==> src/rtl/arb_pkg.sv <==
// Shared definitions for the round-robin Gray-index arbiter.
//   state_t   : arbiter FSM states (IDLE, GRANT)
//   NREQ      : number of requesters
//   IDX_W     : width of a requester index
//   bin2gray  : binary index to Gray code, same encoding as the 8-input
//               priority encoder this arbiter pairs with
package arb_pkg;

    typedef enum logic {
        IDLE  = 1'b0,
        GRANT = 1'b1
    } state_t;

    localparam int NREQ  = 8;
    localparam int IDX_W = 3;

    function automatic logic [IDX_W-1:0] bin2gray(input logic [IDX_W-1:0] b);
        return b ^ (b >> 1);
    endfunction

endpackage

==> src/rtl/rr_pick8.sv <==
// Combinational round-robin winner search for eight requesters.
//   req   in  8 : request vector
//   ptr   in  3 : index with the highest priority this round
//   valid out 1 : at least one request is set
//   k     out 3 : winning index; order is ptr, ptr-1, ..., 0, 7, ..., ptr+1
module rr_pick8
    import arb_pkg::*;
(
    input  logic [NREQ-1:0]  req,
    input  logic [IDX_W-1:0] ptr,
    output logic             valid,
    output logic [IDX_W-1:0] k
);

    logic [NREQ-1:0]  rot;
    logic [IDX_W-1:0] pos;

    // Rotate so that req[ptr] lands on bit 7; a plain highest-bit-first
    // search over rot then walks ptr, ptr-1, ... with wrap-around. The index
    // sum is 3 bits wide, so the modulo-8 wrap comes for free.
    always_comb begin
        // NOTE: every combinational output gets a default before any
        // conditional assignment, so no path leaves it unassigned (no latch).
        rot = '0;
        pos = '0;
        for (int j = 0; j < NREQ; j++) begin
            rot[j] = req[IDX_W'(j) + ptr + 3'd1];
        end
        // Ascending scan: the last set bit seen is the highest one.
        for (int j = 0; j < NREQ; j++) begin
            if (rot[j]) begin
                pos = IDX_W'(j);
            end
        end
    end

    assign valid = |req;
    // Undo the rotation: rotated position pos is requester pos + ptr + 1.
    assign k     = pos + ptr + 3'd1;

endmodule

==> src/rtl/rr_gray_arbiter.sv <==
// Round-robin arbiter for eight requesters sharing one resource.
// A grant is held until done, loss of request, loss of enable, or HOLD_MAX
// cycles, then at least one idle cycle follows so the shared datapath can
// switch sources.
//   HOLD_MAX     : maximum consecutive grant cycles (1..256)
//   clk          : rising-edge clock
//   rst          : asynchronous active-high reset
//   en      in 1 : enable; low releases any grant and blocks new ones
//   req     in 8 : request vector
//   done    in 1 : current holder releases the resource
//   gnt     out 8: registered one-hot grant, 0 when idle
//   idx     out 3: registered Gray code of the granted index, 000 when idle
//   busy    out 1: registered, high while a grant is active
//   act     out 1: combinational en & |req
module rr_gray_arbiter
    import arb_pkg::*;
#(
    parameter int HOLD_MAX = 16
) (
    input  logic             clk,
    input  logic             rst,
    input  logic             en,
    input  logic [NREQ-1:0]  req,
    input  logic             done,
    output logic [NREQ-1:0]  gnt,
    output logic [IDX_W-1:0] idx,
    output logic             busy,
    output logic             act
);

    localparam int CNT_W = (HOLD_MAX > 1) ? $clog2(HOLD_MAX) : 1;
    localparam logic [CNT_W-1:0] CNT_LAST = CNT_W'(HOLD_MAX - 1);

    state_t           state_q, state_d;
    logic [IDX_W-1:0] ptr_q, ptr_d;
    logic [IDX_W-1:0] cur_q, cur_d;
    logic [CNT_W-1:0] cnt_q, cnt_d;
    logic [NREQ-1:0]  gnt_q, gnt_d;
    logic [IDX_W-1:0] idx_q, idx_d;
    logic             busy_q, busy_d;

    logic             pick_valid;
    logic [IDX_W-1:0] pick_k;
    logic             release_now;

    rr_pick8 u_pick (
        .req   (req),
        .ptr   (ptr_q),
        .valid (pick_valid),
        .k     (pick_k)
    );

    assign act = en & (|req);

    // Any of these ends the grant; several at once are still one release.
    assign release_now = done | ~req[cur_q] | ~en | (cnt_q == CNT_LAST);

    // Outputs are computed alongside the next state so gnt/idx/busy come
    // straight from flops and change on the same edge as the FSM.
    always_comb begin
        state_d = state_q;
        ptr_d   = ptr_q;
        cur_d   = cur_q;
        cnt_d   = cnt_q;
        gnt_d   = gnt_q;
        idx_d   = idx_q;
        busy_d  = busy_q;

        case (state_q)
            IDLE: begin
                if (en && pick_valid) begin
                    state_d = GRANT;
                    cur_d   = pick_k;
                    cnt_d   = '0;
                    // Winner drops to lowest priority next round.
                    ptr_d   = pick_k - 3'd1;
                    gnt_d   = {{(NREQ-1){1'b0}}, 1'b1} << pick_k;
                    idx_d   = bin2gray(pick_k);
                    busy_d  = 1'b1;
                end
            end
            GRANT: begin
                if (release_now) begin
                    state_d = IDLE;
                    gnt_d   = '0;
                    idx_d   = '0;
                    busy_d  = 1'b0;
                end else begin
                    cnt_d   = cnt_q + 1'b1;
                end
            end
            default: begin
                state_d = IDLE;
            end
        endcase
    end

    // NOTE: sequential state uses non-blocking assignments only, so every
    // flop samples the pre-edge values regardless of statement order.
    always_ff @(posedge clk or posedge rst) begin
        if (rst) begin
            state_q <= IDLE;
            ptr_q   <= 3'd7;
            cur_q   <= '0;
            cnt_q   <= '0;
            gnt_q   <= '0;
            idx_q   <= '0;
            busy_q  <= 1'b0;
        end else begin
            state_q <= state_d;
            ptr_q   <= ptr_d;
            cur_q   <= cur_d;
            cnt_q   <= cnt_d;
            gnt_q   <= gnt_d;
            idx_q   <= idx_d;
            busy_q  <= busy_d;
        end
    end

    assign gnt  = gnt_q;
    assign idx  = idx_q;
    assign busy = busy_q;

endmodule
==> config.mk <==
export PLATFORM = ihp-sg13g2
export DESIGN_NAME = rr_gray_arbiter
export DESIGN_NICKNAME = d
export VERILOG_FILES = /design/src/rtl/arb_pkg.sv /design/src/rtl/rr_pick8.sv /design/src/rtl/rr_gray_arbiter.sv
export SDC_FILE = /design/constraint.sdc
export NUM_CORES = 1
export LEC_CHECK = 0
export BUFFER_PORTS_ARGS = -buffer_cell sg13g2_buf_2
export CAP_MARGIN = 15
export CORE_ASPECT_RATIO = 1.75
export CORE_MARGIN = 24
export CORE_UTILIZATION = 40
export CTS_BUF_LIST = sg13g2_buf_2
export DETAILED_ROUTE_END_ITERATION = 10
export PLACE_DENSITY = 0.66
export SYNTH_ARGS = -nofsm -noshare
export SYNTH_HDL_FRONTEND = slang
export SYNTH_HIERARCHICAL = 1
export SYNTH_SLANG_ARGS = --single-unit
==> constraint.sdc <==
create_clock -name clk -period 4.3 [get_ports clk]
set_input_delay 0.645 -clock clk [delete_from_list [all_inputs] [get_ports clk]]
set_output_delay 0.645 -clock clk [all_outputs]
set_load 0.005 [all_outputs]
# [Word level (Yosys, flattened, before mapping)]
# Cells that the tools add are included.
[word_totals] elab_cells=89 reg_bits=23 input_bits=12
[classes] n_reduce_logical=5 muxes=38 magnitude_cmp=8 addsub=18 eq_ne=4 n_bitwise=8 n_shift=1
[ops] cell="3-bit by 4-bit < comparator with 1-bit output (second input constant)" n=8
[ops] cell="3-bit by 1-bit adder with 3-bit output (second input constant)" n=8
[ops] cell="1-bit binary-select mux with 3-bit select" n=8
[ops] cell="3-bit 2-to-1 mux" n=6
[ops] cell="8-bit 2-to-1 mux" n=2
[ops] cell="8-bit case mux with 2 select lines" n=1
[ops] cell="1-bit 2-to-1 mux" n=13
[ops] cell="3-bit adder (first input constant)" n=4
[ops] cell="4-bit 2-to-1 mux" n=2
[ops] cell="4-bit case mux with 2 select lines" n=1
[ops] cell="8-bit OR reduction" n=1
[ops] cell="1-bit by 3-bit << shifter with 8-bit output (first input constant)" n=1
[ops] cell="2-bit by 3-bit adder with 3-bit output (first input constant)" n=2
[ops] cell="3-bit case mux with 2 select lines" n=1
[ops] cell="2-bit AND reduction" n=3
[ops] cell="4-bit by 1-bit adder with 4-bit output (second input constant)" n=1
[ops] cell="4-bit == test (second input constant)" n=1
[ops] cell="2-bit 2-to-1 mux" n=2
[ops] cell="2-bit inequality test (second input constant)" n=2
[ops] cell="1-bit case mux with 2 select lines" n=2
[ops] cell="1-bit by 3-bit adder with 3-bit output (first input constant)" n=1
[ops] cell="3-bit adder" n=1
[ops] cell="1-bit NOT" n=3
[ops] cell="1-bit bitwise OR" n=3
[ops] cell="5 further kinds" n=5

# [Longest topological paths before layout]
# Gate-level depths: netlist of run 1.
[depth] depth_word=16 depth_mapped=14 ltp_nobuf=12

# [Modules after synthesis]
# Netlist of run 1, hierarchy kept.
[by_module_without_submodules] module="rr_gray_arbiter" area_per_inst_um2=2070.2 n_inst=1 cells_each=116
[by_module_without_submodules] module="rr_pick8" area_per_inst_um2=1068.6 n_inst=1 cells_each=71

# [Worst setup path after synthesis of run 1]
# No wires, ideal clock.
[synth_timing] path_type="in2reg" from="input req[5]" to="register idx_q[0], in the netlist idx[0]" path_slack_ps=2264 cell_stages=10 arrival_ps=1917 path_cell_list="mux2_1 -> mux2_1 -> a221oi_1 -> nand3_1 -> nand2_1 -> xnor2_1 -> xor2_1 -> nand2b_1 -> a21oi_1 -> a21o_1"
[synth_between] elab_chain_len=14 word_cells_on_any_way=37
[synth_rtl] element="from (decl)" line_no="rr_gray_arbiter.sv:23" source="input logic [NREQ-1:0] req,"
[synth_rtl] element="1-bit binary-select mux with 3-bit select" line_no="rr_pick8.sv:27" source="rot[j] = req[IDX_W'(j) + ptr + 3'd1];"
[synth_rtl] element="1-bit 2-to-1 mux (implied by the code)" line_no="rr_pick8.sv:27"
[synth_rtl] element="1-bit 2-to-1 mux" line_no="rr_pick8.sv:31" source="if (rot[j]) begin"
[synth_rtl] element="2-bit 2-to-1 mux (2 in series)" line_no="rr_pick8.sv:31"
[synth_rtl] element="3-bit 2-to-1 mux (3 in series)" line_no="rr_pick8.sv:31"
[synth_rtl] element="3-bit 2-to-1 mux (*)" line_no="rr_pick8.sv:31"
[synth_rtl] element="3-bit adder (*)" line_no="rr_pick8.sv:39" source="assign k = pos + ptr + 3'd1;"
[synth_rtl] element="3-bit by 1-bit adder with 3-bit output (*)" line_no="rr_pick8.sv:39"
[synth_rtl] element="net pick_k[1]" line_no="rr_gray_arbiter.sv:43" source="logic [IDX_W-1:0] pick_k;"
[synth_rtl] element="3-bit by 2-bit bitwise XOR with 3-bit output (*)" line_no="arb_pkg.sv:18" source="return b ^ (b >> 1);"
[synth_rtl] element="3-bit 2-to-1 mux (*)" line_no="rr_gray_arbiter.sv:71" source="if (en && pick_valid) begin"
[synth_rtl] element="3-bit case mux with 2 select lines (*)" line_no="rr_gray_arbiter.sv:69" source="case (state_q)"
[synth_rtl] element="to (signal assigned)" line_no="rr_gray_arbiter.sv:115" source="idx_q <= idx_d;"
[synth_rtl] element="to (decl)" line_no="rr_gray_arbiter.sv:39" source="logic [IDX_W-1:0] idx_q, idx_d;"
# Mark *: on every way through the listed nets, which the timed path passes. The rest lies on a longest branch. The select of a mux whose other input is x is not followed.
# A chain may end at the register's enable or synchronous reset.

# [Worst setup path after layout of run 1]
[layout_timing] from="register ptr_q[0]" to="register gnt_q[6], in the netlist gnt[6]"
[layout_between] elab_chain_len=16 word_cells_on_any_way=40
[layout_rtl] element="from (decl)" line_no="rr_gray_arbiter.sv:35" source="logic [IDX_W-1:0] ptr_q, ptr_d;"
[layout_rtl] element="from (signal assigned)" line_no="rr_gray_arbiter.sv:111" source="ptr_q <= ptr_d;"
[layout_rtl] element="1-bit by 3-bit adder with 3-bit output" line_no="rr_pick8.sv:27"
[layout_rtl] element="3-bit by 1-bit adder with 3-bit output" line_no="rr_pick8.sv:27"
[layout_rtl] element="1-bit binary-select mux with 3-bit select" line_no="rr_pick8.sv:27"
[layout_rtl] element="1-bit 2-to-1 mux (implied by the code)" line_no="rr_pick8.sv:27"
[layout_rtl] element="1-bit 2-to-1 mux" line_no="rr_pick8.sv:31"
[layout_rtl] element="2-bit 2-to-1 mux (2 in series)" line_no="rr_pick8.sv:31"
[layout_rtl] element="3-bit 2-to-1 mux (4 in series)" line_no="rr_pick8.sv:31"
[layout_rtl] element="3-bit adder (*)" line_no="rr_pick8.sv:39"
[layout_rtl] element="3-bit by 1-bit adder with 3-bit output (*)" line_no="rr_pick8.sv:39"
[layout_rtl] element="net pick_k[2]" line_no="rr_gray_arbiter.sv:43"
[layout_rtl] element="1-bit by 3-bit << shifter with 8-bit output (*)" line_no="rr_gray_arbiter.sv:77" source="gnt_d = {{(NREQ-1){1'b0}}, 1'b1} << pick_k;"
[layout_rtl] element="8-bit 2-to-1 mux (*)" line_no="rr_gray_arbiter.sv:71"
[layout_rtl] element="8-bit case mux with 2 select lines (*)" line_no="rr_gray_arbiter.sv:69"
[layout_rtl] element="to (signal assigned)" line_no="rr_gray_arbiter.sv:114" source="gnt_q <= gnt_d;"
[layout_rtl] element="to (decl)" line_no="rr_gray_arbiter.sv:38" source="logic [NREQ-1:0] gnt_q, gnt_d;"
# Marks and branches as above.

==> results of run 1 <==
## logic make-up after synthesis
group / count (synthesis) / share of synthesized area (%)
and+or+nand+nor: 72 / 20.5
AOI/OAI and AO/OA: 38 / 13.5
muxes: 27 / 20.1
DFF: 23 / 35.9
buffers and inverters: 20 / 6.82
xor gates and xnor gates: 7 / 3.24
## layer usage
metal	up-vias	wire, µm	track usage [%]
Metal1	771	-	-
Metal2	641	3380	12.7
Metal3	25	2070	5.39
Metal4	0	158	0
Metal5	-	0	0
## state kept, by name, summed over array words and instances (netlist names)
register / cells
cnt_q: 4
busy: 1
idx: 3
cur_q: 3
ptr_q: 3
state_q: 1
gnt: 8
## cell type report
type | instances | area, µm² | share of cell area, %
clock buffers | 5 | 45.4 | 1.35
clock inverters | 1 | 5.44 | 0.162
inverters | 13 | 72.6 | 2.16
multi-input cells | 144 | 1800 | 53.4
flip-flops and latches | 23 | 1130 | 33.5
repair buffers | 38 | 319 | 9.48
## power by group through the flow
stage | combinational (mW) | clock, mW | sequential [mW]
global route | 0.698 | 0.0771 | 0.435
global placement | 0.629 | 0 | 0.434
floorplan | 0.548 | 0 | 0.428
CTS | 0.634 | 0.0678 | 0.429
detailed placement | 0.627 | 0 | 0.435
finish | 0.634 | 0.0663 | 0.428
## cells in the mapped netlist (4+ instances only)
master           count
sg13g2_a21o_1       14
sg13g2_a21oi_1      10
sg13g2_and2_1        4
sg13g2_buf_4         5
sg13g2_dfrbpq_1     23
sg13g2_inv_1        12
sg13g2_mux2_1       20
sg13g2_mux4_1        7
sg13g2_nand2_1      15
sg13g2_nand2b_1      6
sg13g2_nand3b_1      4
sg13g2_nor2_1       12
sg13g2_nor2b_1       5
sg13g2_nor3_1       11
sg13g2_nor4_1        6
sg13g2_o21ai_1       7
sg13g2_xnor2_1       6
## through the flow
step           setup slack (ps)  util [%]  area, µm²  cells  hold WS, ps
4_1_cts                    1900      44.5       3370    224          318
6_report                   1900      44.5       3370    224          315
3_3_place_gp               1750      43.8       3320    218          296
3_5_place_dp               1750      43.8       3320    218          301
5_1_grt                    1710      44.5       3370    224          329
2_1_floorplan              2260         -       3140    187          272
## worst max-delay path, stage by stage, from the launching register on
cell	delay, ps
sg13g2_dfrbpq_1	180
sg13g2_inv_1	140
sg13g2_buf_1	280
sg13g2_buf_1	200
sg13g2_mux2_1	200
sg13g2_nor3_1	150
sg13g2_nor3_1	70
sg13g2_a21oi_1	130
sg13g2_nand3b_1	130
sg13g2_xnor2_1	130
sg13g2_xnor2_1	280
sg13g2_nand2_1	220
sg13g2_nor2_1	100
sg13g2_a21o_1	90
## worst max-delay path by stage
| stage | startpoint | to | slack [ps] | cells past startpoint |
|---|---|---|---|---|
| floorplan | req[5] | idx[0] | 2260 | 10 |
| global placement | req[3] | gnt[5] | 1750 | 12 |
| detailed placement | req[3] | gnt[5] | 1750 | 12 |
| CTS | ptr_q[0] | gnt[5] | 1900 | 13 |
| global route | ptr_q[0] | gnt[5] | 1710 | 13 |
| finish | ptr_q[0] | gnt[6] | 1900 | 13 |
==> flow_results.xml, run 1 <==
<?xml version="1.0" encoding="UTF-8"?>
<metrics>
  <group name="logic_synthesis">
    <metric name="synth.distinct_cells" unit="">30</metric>
    <metric name="synth_top_area_cell" unit="">sg13g2_dfrbpq_1</metric>
    <metric name="post_synth_instance_area" unit="µm²">3140</metric>
    <metric name="area_fraction_of_the_dominant_cell_type_after_synthesis" unit="%">35.9</metric>
    <metric name="portion_of_the_post_synthesis_area_used_by_sequential_elements" unit="%">35.9</metric>
    <metric name="synthesis.instances" unit="">187</metric>
    <metric name="yosys_warnings" unit="">4</metric>
    <metric name="ys_ff_latch" unit="">23</metric>
    <metric name="avgSynthCellArea" unit="µm²">16.8</metric>
    <metric name="syn_nets" unit="">199</metric>
    <metric name="synth_flop_cell" unit="">sg13g2_dfrbpq_1</metric>
    <metric name="yosys-top-cells-area" unit="">sg13g2_dfrbpq_1, sg13g2_mux2_1, sg13g2_mux4_1</metric>
  </group>
  <group name="grt">
    <metric name="grt_pass1_vias" unit="">1485</metric>
    <metric name="globalRouteOverflowTotal" unit="">0</metric>
    <metric name="grtUsageTotal" unit="%">4.32</metric>
    <metric name="pin_count_of_the_biggest_net_entering_global_routing" unit="">9</metric>
    <metric name="grt_antenna_before_repair" unit="">0</metric>
    <metric name="grt_pass1_wl" unit="µm">8910</metric>
  </group>
  <group name="clock_network">
    <metric name="clock_sinks" unit="">23</metric>
    <metric name="cts_hold_repair.buffers" unit="">0</metric>
    <metric name="tritoncts" unit="">done</metric>
    <metric name="path_clk_slew" unit="ps">60</metric>
    <metric name="post_cts_resize_count" unit="">0</metric>
    <metric name="cts-htree-levels" unit="">2</metric>
    <metric name="root_buffer" unit="">sg13g2_buf_2</metric>
    <metric name="cts-buffers-inserted" unit="">5</metric>
    <metric name="postCtsSetupBuffers" unit="">0</metric>
    <metric name="insertion_delay" unit="ps">200</metric>
    <metric name="cts_buffer_depth" unit="">2</metric>
  </group>
  <group name="pwr">
    <metric name="clkPwrFrac" unit="%">5.9</metric>
    <metric name="cell_internal_pwr" unit="mW">0.731</metric>
    <metric name="worst_ir_drop_on_vdd" unit="V">0.00319</metric>
    <metric name="power_leakage" unit="nW">273</metric>
    <metric name="p_seq_share" unit="%">38.0</metric>
    <metric name="power.net_switching" unit="mW">0.397</metric>
    <metric name="design_power" unit="mW">1.13</metric>
    <metric name="pwr-share-comb" unit="%">56.2</metric>
    <metric name="power_density" unit="nW/µm²">335</metric>
    <metric name="switching_share" unit="%">35.2</metric>
  </group>
  <group name="detailed_routing">
    <metric name="detail_route.vias_per_cell" unit="">6.42</metric>
    <metric name="detailroute.via_count" unit="">1437</metric>
    <metric name="wl_per_cell" unit="µm">25.0</metric>
    <metric name="drtAntennaViolNets" unit="">0</metric>
    <metric name="drt_wl_total" unit="µm">5610</metric>
    <metric name="detail_route.drc_violations" unit="">0</metric>
    <metric name="detailedRoute.firstPassIterationCount" unit="">4</metric>
    <metric name="first_iter_violations" unit="">118</metric>
  </group>
  <group name="floorplan">
    <metric name="tap-cell-count" unit="">0</metric>
    <metric name="die_area" unit="µm²">19000</metric>
    <metric name="core-area" unit="µm²">7570</metric>
    <metric name="design.portCount" unit="">25</metric>
    <metric name="initial_core_utilization" unit="%">41.5</metric>
    <metric name="die_x" unit="µm">115</metric>
    <metric name="floorplan.rows" unit="">30</metric>
    <metric name="floorplan.die.height" unit="µm">165</metric>
  </group>
  <group name="cells_and_area">
    <metric name="layout_commonest_cell" unit="">sg13g2_buf_2</metric>
    <metric name="finalNetCount" unit="">237</metric>
    <metric name="n_fill_cell" unit="">483</metric>
    <metric name="area.growth.synth_to_final" unit="%">7.28</metric>
    <metric name="antennaDiodeCount" unit="">0</metric>
    <metric name="layout_common_cells" unit="">sg13g2_buf_2, sg13g2_dfrbpq_1, sg13g2_mux2_1</metric>
    <metric name="drive_above_1_share" unit="%">14.3</metric>
  </group>
  <group name="worst_hold_path">
    <metric name="worst_hold_path.num_cells" unit="">1</metric>
    <metric name="hold_path_end" unit="">idx[0]</metric>
    <metric name="min_path_type" unit="">reg -&gt; reg</metric>
    <metric name="worst_hold_startpoint" unit="">idx[0]</metric>
  </group>
  <group name="worst_setup_path">
    <metric name="critPathCaptureType" unit="">register</metric>
    <metric name="length_in_cells_of_the_worst_reg_to_reg_path" unit="">13</metric>
    <metric name="kind_of_critical_path" unit="">reg -&gt; reg</metric>
    <metric name="critPathArrivalTime" unit="ps">2480</metric>
    <metric name="timing.reg2reg.setup_slack" unit="ps">1900</metric>
    <metric name="required_worst_endpoint" unit="ps">4380</metric>
    <metric name="worstPathMaxFanout" unit="">8</metric>
    <metric name="origin_of_the_critical_flop_to_flop_path" unit="">ptr_q[0]</metric>
    <metric name="reg2reg_to" unit="">gnt[6]</metric>
    <metric name="setup.worst_path.start_class" unit="">register</metric>
  </group>
  <group name="sta">
    <metric name="finalCriticalPeriod" unit="ps">2400</metric>
    <metric name="clock_skew" unit="ps">4.49</metric>
    <metric name="maxSlewHeadroom" unit="%">82.8</metric>
    <metric name="drv_fanout" unit="">0</metric>
    <metric name="grt_setup_unrepaired" unit="">false</metric>
    <metric name="final_hold_viol_count" unit="">0</metric>
    <metric name="achievable-frequency" unit="MHz">417</metric>
    <metric name="final_max_slew_viol_count" unit="">0</metric>
    <metric name="worst-slew-pin-transition" unit="ps">432</metric>
    <metric name="setup_violations" unit="">0</metric>
    <metric name="fin_crit_sh" unit="%">55.8</metric>
    <metric name="tns" unit="ps">0</metric>
  </group>
  <group name="place">
    <metric name="port_buffers" unit="">24</metric>
    <metric name="place_hpwl" unit="µm">4590</metric>
    <metric name="gpl.final_weighted_congestion" unit="">0.504</metric>
  </group>
  <group name="job">
    <metric name="cap_viol_max_count" unit="">0</metric>
  </group>
  <group name="outcome">
    <metric name="outcome" unit="">finished clean</metric>
  </group>
</metrics>
Power figures use the tool's default switching activity.
==> run 2: changes to the inputs <==
- ABC_AREA: default -> 1
- clock period: 4.3 -> 2.4 ns (I/O delays scaled with it)
==> run 2 against run 1 <==
Setup slack got worse by 1600 ps. Critical path type unchanged. Sequential cell count unchanged. Synthesized cell count grew 33%. Highest routed layer unchanged. Final area up 0.86%.
==> flow_results.xml, run 2 <==
<?xml version="1.0" encoding="UTF-8"?>
<metrics>
  <group name="detailed_routing">
    <metric name="detailedRoute.firstPassIterationCount" unit="">4</metric>
    <metric name="detail_route.vias_per_cell" unit="">5.83</metric>
    <metric name="first_iter_violations" unit="">106</metric>
    <metric name="detail_route.drc_violations" unit="">0</metric>
    <metric name="wl_metal3" unit="µm">1980</metric>
    <metric name="metal4WireLength" unit="µm">176</metric>
    <metric name="drt_wl_total" unit="µm">5910</metric>
    <metric name="wl_per_cell" unit="µm">21.0</metric>
    <metric name="route.layer.metal2.wl" unit="µm">3750</metric>
    <metric name="drtAntennaViolNets" unit="">0</metric>
    <metric name="topRoutingLayerUsed" unit="">Metal4</metric>
    <metric name="detailroute.via_count" unit="">1644</metric>
  </group>
  <group name="logic_synthesis">
    <metric name="post_synth_instance_area" unit="µm²">3190</metric>
    <metric name="portion_of_the_post_synthesis_area_used_by_sequential_elements" unit="%">35.3</metric>
    <metric name="synth_flop_cell" unit="">sg13g2_dfrbpq_1</metric>
    <metric name="yosys-top-cells-area" unit="">sg13g2_dfrbpq_1, sg13g2_nand2_1, sg13g2_nand2_2</metric>
    <metric name="yosys_warnings" unit="">4</metric>
    <metric name="yosys-top-cells-count" unit="">sg13g2_nand2_1, sg13g2_nand3_1, sg13g2_nand2_2</metric>
    <metric name="area_fraction_of_the_dominant_cell_type_after_synthesis" unit="%">35.3</metric>
    <metric name="synthesis.instances" unit="">249</metric>
    <metric name="syn_nets" unit="">261</metric>
    <metric name="synth.distinct_cells" unit="">25</metric>
    <metric name="synth_top_area_cell" unit="">sg13g2_dfrbpq_1</metric>
    <metric name="synth.most_common_cell" unit="">sg13g2_nand2_1</metric>
    <metric name="avgSynthCellArea" unit="µm²">12.8</metric>
    <metric name="ys_ff_latch" unit="">23</metric>
  </group>
  <group name="clock_network">
    <metric name="clock_sinks" unit="">23</metric>
    <metric name="tritoncts" unit="">done</metric>
    <metric name="postCtsSetupBuffers" unit="">0</metric>
    <metric name="insertion_delay" unit="ps">200</metric>
    <metric name="cts-buffers-inserted" unit="">5</metric>
    <metric name="post_cts_resize_count" unit="">0</metric>
    <metric name="cts-htree-levels" unit="">2</metric>
    <metric name="cts_buffer_depth" unit="">2</metric>
    <metric name="path_clk_slew" unit="ps">80</metric>
    <metric name="cts_hold_repair.buffers" unit="">0</metric>
    <metric name="root_buffer" unit="">sg13g2_buf_2</metric>
  </group>
  <group name="sta">
    <metric name="maxSlewHeadroom" unit="%">85.0</metric>
    <metric name="fin_crit_sh" unit="%">88.5</metric>
    <metric name="clock_skew" unit="ps">9.41</metric>
    <metric name="worst-slew-pin-transition" unit="ps">376</metric>
    <metric name="whs" unit="ps">295</metric>
    <metric name="achievable-frequency" unit="MHz">471</metric>
    <metric name="final_hold_viol_count" unit="">0</metric>
    <metric name="tns" unit="ps">0</metric>
    <metric name="grt_setup_unrepaired" unit="">false</metric>
    <metric name="setup_violations" unit="">0</metric>
    <metric name="finalCriticalPeriod" unit="ps">2120</metric>
    <metric name="final_max_slew_viol_count" unit="">0</metric>
    <metric name="drv_fanout" unit="">0</metric>
  </group>
  <group name="worst_setup_path">
    <metric name="required_worst_endpoint" unit="ps">2490</metric>
    <metric name="cp_cell_sequence" unit="">inv_1 &gt; buf_2 &gt; nand2_1 &gt; o21ai_1 &gt; nand2_1 &gt; nand3_1 &gt; nand2_2 &gt; nand2_2 &gt; nand2_2 &gt; nand2_2 &gt; nand2_2 &gt; nand2_2 &gt; nand3_1 &gt; nand2_2 &gt; nand2_2 &gt; nand2_2 &gt; nand2_1 &gt; inv_1 &gt; nand2_1 &gt; nor3_1 &gt; nand3_1 &gt; nand2_1</metric>
    <metric name="critical-path-slowest-cell" unit="">sg13g2_dfrbpq_1</metric>
    <metric name="critical_path.most_common_cell" unit="">sg13g2_nand2_2</metric>
    <metric name="crit_path_max_incr_delay" unit="ps">190</metric>
    <metric name="kind_of_critical_path" unit="">reg -&gt; reg</metric>
    <metric name="critPathArrivalTime" unit="ps">2220</metric>
    <metric name="timing.reg2reg.setup_slack" unit="ps">280</metric>
    <metric name="origin_of_the_critical_flop_to_flop_path" unit="">ptr_q[0]</metric>
    <metric name="worstPathMaxFanout" unit="">8</metric>
    <metric name="setup.worst_path.start_class" unit="">register</metric>
    <metric name="reg2reg_to" unit="">gnt[1]</metric>
    <metric name="critPathCaptureType" unit="">register</metric>
    <metric name="length_in_cells_of_the_worst_reg_to_reg_path" unit="">22</metric>
  </group>
  <group name="cells_and_area">
    <metric name="area.growth.synth_to_final" unit="%">6.36</metric>
    <metric name="postLayoutCoreUtil" unit="%">44.6</metric>
    <metric name="finalNetCount" unit="">295</metric>
    <metric name="largest_reg_flops" unit="">8</metric>
    <metric name="layout_commonest_cell" unit="">sg13g2_nand2_1</metric>
    <metric name="final-seq-area" unit="µm²">1130</metric>
    <metric name="n_fill_cell" unit="">498</metric>
    <metric name="drive_above_1_share" unit="%">26.2</metric>
    <metric name="multi_input_comb_area" unit="µm²">1760</metric>
    <metric name="antennaDiodeCount" unit="">0</metric>
    <metric name="layout_common_cells" unit="">sg13g2_nand2_1, sg13g2_nand3_1, sg13g2_nand2_2</metric>
  </group>
  <group name="grt">
    <metric name="pin_count_of_the_biggest_net_entering_global_routing" unit="">9</metric>
    <metric name="grt_antenna_before_repair" unit="">0</metric>
    <metric name="globalRouteOverflowTotal" unit="">0</metric>
    <metric name="grt_pass1_vias" unit="">1588</metric>
    <metric name="grt_pass1_wl" unit="µm">9840</metric>
    <metric name="grtUsageTotal" unit="%">4.44</metric>
  </group>
  <group name="floorplan">
    <metric name="initial_core_utilization" unit="%">41.9</metric>
    <metric name="die_area" unit="µm²">19200</metric>
    <metric name="die_x" unit="µm">116</metric>
    <metric name="core-area" unit="µm²">7620</metric>
    <metric name="tap-cell-count" unit="">0</metric>
    <metric name="design.portCount" unit="">25</metric>
    <metric name="floorplan.rows" unit="">30</metric>
    <metric name="floorplan.die.height" unit="µm">166</metric>
  </group>
  <group name="place">
    <metric name="port_buffers" unit="">24</metric>
    <metric name="gpl.final_weighted_congestion" unit="">0.461</metric>
    <metric name="place_hpwl" unit="µm">4890</metric>
  </group>
  <group name="job">
    <metric name="cap_viol_max_count" unit="">0</metric>
  </group>
  <group name="outcome">
    <metric name="outcome" unit="">finished clean</metric>
  </group>
  <group name="worst_hold_path">
    <metric name="worst_hold_startpoint" unit="">busy</metric>
    <metric name="worst_hold_path.num_cells" unit="">2</metric>
    <metric name="min_path_type" unit="">reg -&gt; reg</metric>
    <metric name="hold_path_end" unit="">busy</metric>
  </group>
</metrics>
## run 2: cell families (layout without fill, tap and decap cells)
group	after synthesis	count (layout)	share of synthesized area (%)
xor gates and xnor gates	9	9	4.09
muxes	2	2	1.25
buffers and inverters	34	67	9.60
DFF	23	23	35.3
AOI/OAI and AO/OA	18	18	5.34
and+or+nand+nor	163	163	44.4
## run 2: how the worst max path moves through the flow
stage,start,to,slack (ps),cells after the start
final,ptr_q[0],gnt[1],280,22
after global routing,ptr_q[0],gnt[1],20,22
after CTS,ptr_q[0],gnt[1],240,22
after detailed placement,ptr_q[0],gnt[1],280,22
after global placement,ptr_q[0],gnt[2],300,22
after floorplan,ptr_q[0],ptr_q[2],660,18
## run 2: worst max-delay path, delay by kind of cell (launching register included)
kind	cells	cell delay, ps
flip-flops	1	190
buffers and inverters	3	420
AO/OA/AOI/OAI	1	80
AND/OR/NAND/NOR	18	1320
## run 2: metal layers
metal | track usage [%] | vias up
Metal5 | 0 | -
Metal2 | 13.4 | 725
Metal3 | 5.32 | 38
Metal4 | 0 | 0
Metal1 | - | 881
## run 2: metrics by stage
stage          worst slack (ps)  area (µm²)  instances
3_3_place_gp                303        3340        276
6_report                    275        3400        282
3_5_place_dp                281        3340        276
4_1_cts                     236        3390        282
2_1_floorplan               665        3190        249
5_1_grt                    15.2        3400        282
## run 2: area by class of cell
type | instances | area share [%]
inverters | 27 | 4.91
clock inverters | 1 | 0.160
multi-input cells | 192 | 51.8
repair buffers | 34 | 8.60
clock buffers | 5 | 1.34
flip-flops and latches | 23 | 33.2
Power of run 2 is left out: the tool's default activity adds up to more than one toggle a clock period on the data nets, which glitch-free logic cannot reach.
==> run 3: changes to the inputs <==
- PLACE_DENSITY: 0.66 -> default
==> run 3 against run 2 <==
Maximum frequency is 1.1% lower. Final area is 0.37% higher. Sequential cell count stayed put. First-iteration DRC count is 1.9% higher. Final cell count is 0.71% higher. Setup slack worse by 24 ps. Critical endpoint is now gnt[2].
==> flow_results.xml, run 3 (synthesized netlist as in run 2, its figures left out) <==
<?xml version="1.0" encoding="UTF-8"?>
<metrics>
  <group name="worst_setup_path">
    <metric name="worstPathMaxFanout" unit="">7</metric>
    <metric name="reg2reg_to" unit="">gnt[2]</metric>
    <metric name="critPathArrivalTime" unit="ps">2240</metric>
    <metric name="length_in_cells_of_the_worst_reg_to_reg_path" unit="">21</metric>
    <metric name="origin_of_the_critical_flop_to_flop_path" unit="">ptr_q[1]</metric>
    <metric name="setup.worst_path.start_class" unit="">register</metric>
    <metric name="critPathCaptureType" unit="">register</metric>
    <metric name="crit_startpoint" unit="">ptr_q[1]</metric>
    <metric name="kind_of_critical_path" unit="">reg -&gt; reg</metric>
    <metric name="crit_end" unit="">gnt[2]</metric>
    <metric name="timing.reg2reg.setup_slack" unit="ps">250</metric>
    <metric name="required_worst_endpoint" unit="ps">2490</metric>
  </group>
  <group name="detailed_routing">
    <metric name="detail_route.vias_per_cell" unit="">5.85</metric>
    <metric name="route.layer.metal2.wl" unit="µm">3700</metric>
    <metric name="detailedRoute.firstPassIterationCount" unit="">4</metric>
    <metric name="first_iter_violations" unit="">108</metric>
    <metric name="wl_metal3" unit="µm">2010</metric>
    <metric name="metal4WireLength" unit="µm">261</metric>
    <metric name="detail_route.drc_violations" unit="">0</metric>
    <metric name="wl_per_cell" unit="µm">21.0</metric>
    <metric name="drtAntennaViolNets" unit="">0</metric>
    <metric name="drt_wl_total" unit="µm">5970</metric>
    <metric name="detailroute.via_count" unit="">1660</metric>
  </group>
  <group name="grt">
    <metric name="globalRouteOverflowTotal" unit="">0</metric>
    <metric name="grtUsageTotal" unit="%">4.41</metric>
    <metric name="pin_count_of_the_biggest_net_entering_global_routing" unit="">9</metric>
    <metric name="grt_pass1_wl" unit="µm">9760</metric>
    <metric name="grt_antenna_before_repair" unit="">0</metric>
    <metric name="grt_pass1_vias" unit="">1608</metric>
  </group>
  <group name="cells_and_area">
    <metric name="finalNetCount" unit="">297</metric>
    <metric name="area.growth.synth_to_final" unit="%">6.76</metric>
    <metric name="antennaDiodeCount" unit="">0</metric>
    <metric name="drive_above_1_share" unit="%">25.7</metric>
    <metric name="largest_reg_flops" unit="">8</metric>
    <metric name="layout_common_cells" unit="">sg13g2_nand2_1, sg13g2_nand3_1, sg13g2_nand2_2</metric>
    <metric name="n_fill_cell" unit="">508</metric>
    <metric name="layout_commonest_cell" unit="">sg13g2_nand2_1</metric>
  </group>
  <group name="clock_network">
    <metric name="clock_sinks" unit="">23</metric>
    <metric name="cts-htree-levels" unit="">2</metric>
    <metric name="tritoncts" unit="">done</metric>
    <metric name="path_clk_slew" unit="ps">70</metric>
    <metric name="cts-buffers-inserted" unit="">5</metric>
    <metric name="cts_buffer_depth" unit="">2</metric>
    <metric name="cts_hold_repair.buffers" unit="">0</metric>
    <metric name="root_buffer" unit="">sg13g2_buf_2</metric>
    <metric name="insertion_delay" unit="ps">210</metric>
  </group>
  <group name="sta">
    <metric name="final_max_slew_viol_count" unit="">0</metric>
    <metric name="grt_setup_unrepaired" unit="">false</metric>
    <metric name="clock_skew" unit="ps">12.7</metric>
    <metric name="achievable-frequency" unit="MHz">465</metric>
    <metric name="fin_crit_sh" unit="%">89.6</metric>
    <metric name="drv_fanout" unit="">0</metric>
    <metric name="finalCriticalPeriod" unit="ps">2150</metric>
    <metric name="setup_violations" unit="">0</metric>
    <metric name="worst-slew-pin-transition" unit="ps">313</metric>
    <metric name="tns" unit="ps">0</metric>
    <metric name="maxSlewHeadroom" unit="%">87.5</metric>
    <metric name="final_hold_viol_count" unit="">0</metric>
  </group>
  <group name="job">
    <metric name="cap_viol_max_count" unit="">0</metric>
  </group>
  <group name="floorplan">
    <metric name="die_area" unit="µm²">19200</metric>
    <metric name="core-area" unit="µm²">7620</metric>
    <metric name="tap-cell-count" unit="">0</metric>
    <metric name="design.portCount" unit="">25</metric>
    <metric name="die_x" unit="µm">116</metric>
    <metric name="initial_core_utilization" unit="%">41.9</metric>
    <metric name="floorplan.rows" unit="">30</metric>
    <metric name="floorplan.die.height" unit="µm">166</metric>
  </group>
  <group name="place">
    <metric name="port_buffers" unit="">24</metric>
    <metric name="place_hpwl" unit="µm">4960</metric>
    <metric name="gpl.final_weighted_congestion" unit="">0.465</metric>
  </group>
  <group name="worst_hold_path">
    <metric name="worst_hold_path.num_cells" unit="">2</metric>
    <metric name="min_path_type" unit="">reg -&gt; reg</metric>
  </group>
  <group name="outcome">
    <metric name="outcome" unit="">finished clean</metric>
  </group>
</metrics>
[run 3: changes by cell type in the layout (fill, tap and decap cells not counted)]
cell,previous run,this run
sg13g2_buf_1,9,12
sg13g2_buf_2,30,29
[run 3: repair_timing]
| action | in CTS | in global routing |
|---|---|---|
| gates resized for setup | 0 | 0 |
| endpoints found under the setup margin | 0 | 1 |
| setup buffers | 0 | 1 |
[run 3: per-layer routing]
layer / up-vias / GRT usage (%) / share of wire [%]
Metal1: 881 / - / -
Metal2: 730 / 13.2 / 62
Metal3: 49 / 5.29 / 34
Metal4: 0 / 0.167 / 4.4
Metal5: - / 0 / 0
[run 3: final cells by class]
| class | instances | area [µm²] | share of cell area (%) |
|---|---|---|---|
| Multi-Input combinational cell | 192 | 1760 | 51.6 |
| Inverter | 27 | 167 | 4.90 |
| Clock buffer | 5 | 45.4 | 1.33 |
| Timing Repair Buffer | 36 | 305 | 8.94 |
| Sequential cell | 23 | 1130 | 33.0 |
| Clock inverter | 1 | 5.44 | 0.160 |
[run 3: critical path: stages (launching register included)]
cell             delay [ps]
sg13g2_dfrbpq_1         180
sg13g2_inv_1            130
sg13g2_buf_1            190
sg13g2_xnor2_1          190
sg13g2_nand2_1          120
sg13g2_nand3_1           70
sg13g2_nand2_2           70
sg13g2_nand2_2           40
sg13g2_nand2_2           40
sg13g2_nand2_2           30
sg13g2_nand2_2           40
sg13g2_nand2_2           30
sg13g2_nand3_1          150
sg13g2_nand2_2           70
sg13g2_nand2_2           50
sg13g2_nand2_2           30
sg13g2_nand2_1          130
sg13g2_inv_1             80
sg13g2_nand2_1          110
sg13g2_nor3_1           120
sg13g2_nand3_1          110
sg13g2_nand2_1           50
[run 3: how the worst min path moves through the flow]
stage,start,endpoint,slack (ps)
finish,idx[2],idx[2],290
global route,idx[0],idx[0],310
detailed placement,idx[2],idx[2],280
global placement,gnt[6],gnt[6],270
floorplan,gnt[7],gnt[7],270
CTS,idx[0],idx[0],300
[run 3: through the flow]
| stage | utilization, % | std cells | worst slack [ps] | hold WS, ps | area (µm²) |
|---|---|---|---|---|---|
| after global placement | 44.0 | 277 | 283 | 275 | 3350 |
| after detailed placement | 44.0 | 277 | 261 | 278 | 3350 |
| after floorplan | - | 249 | 665 | 274 | 3190 |
| after CTS | 44.6 | 283 | 227 | 297 | 3400 |
| final | 44.7 | 284 | 251 | 294 | 3410 |
| after global routing | 44.7 | 284 | 2.29 | 315 | 3410 |
Power of run 3 is left out for the same reason.
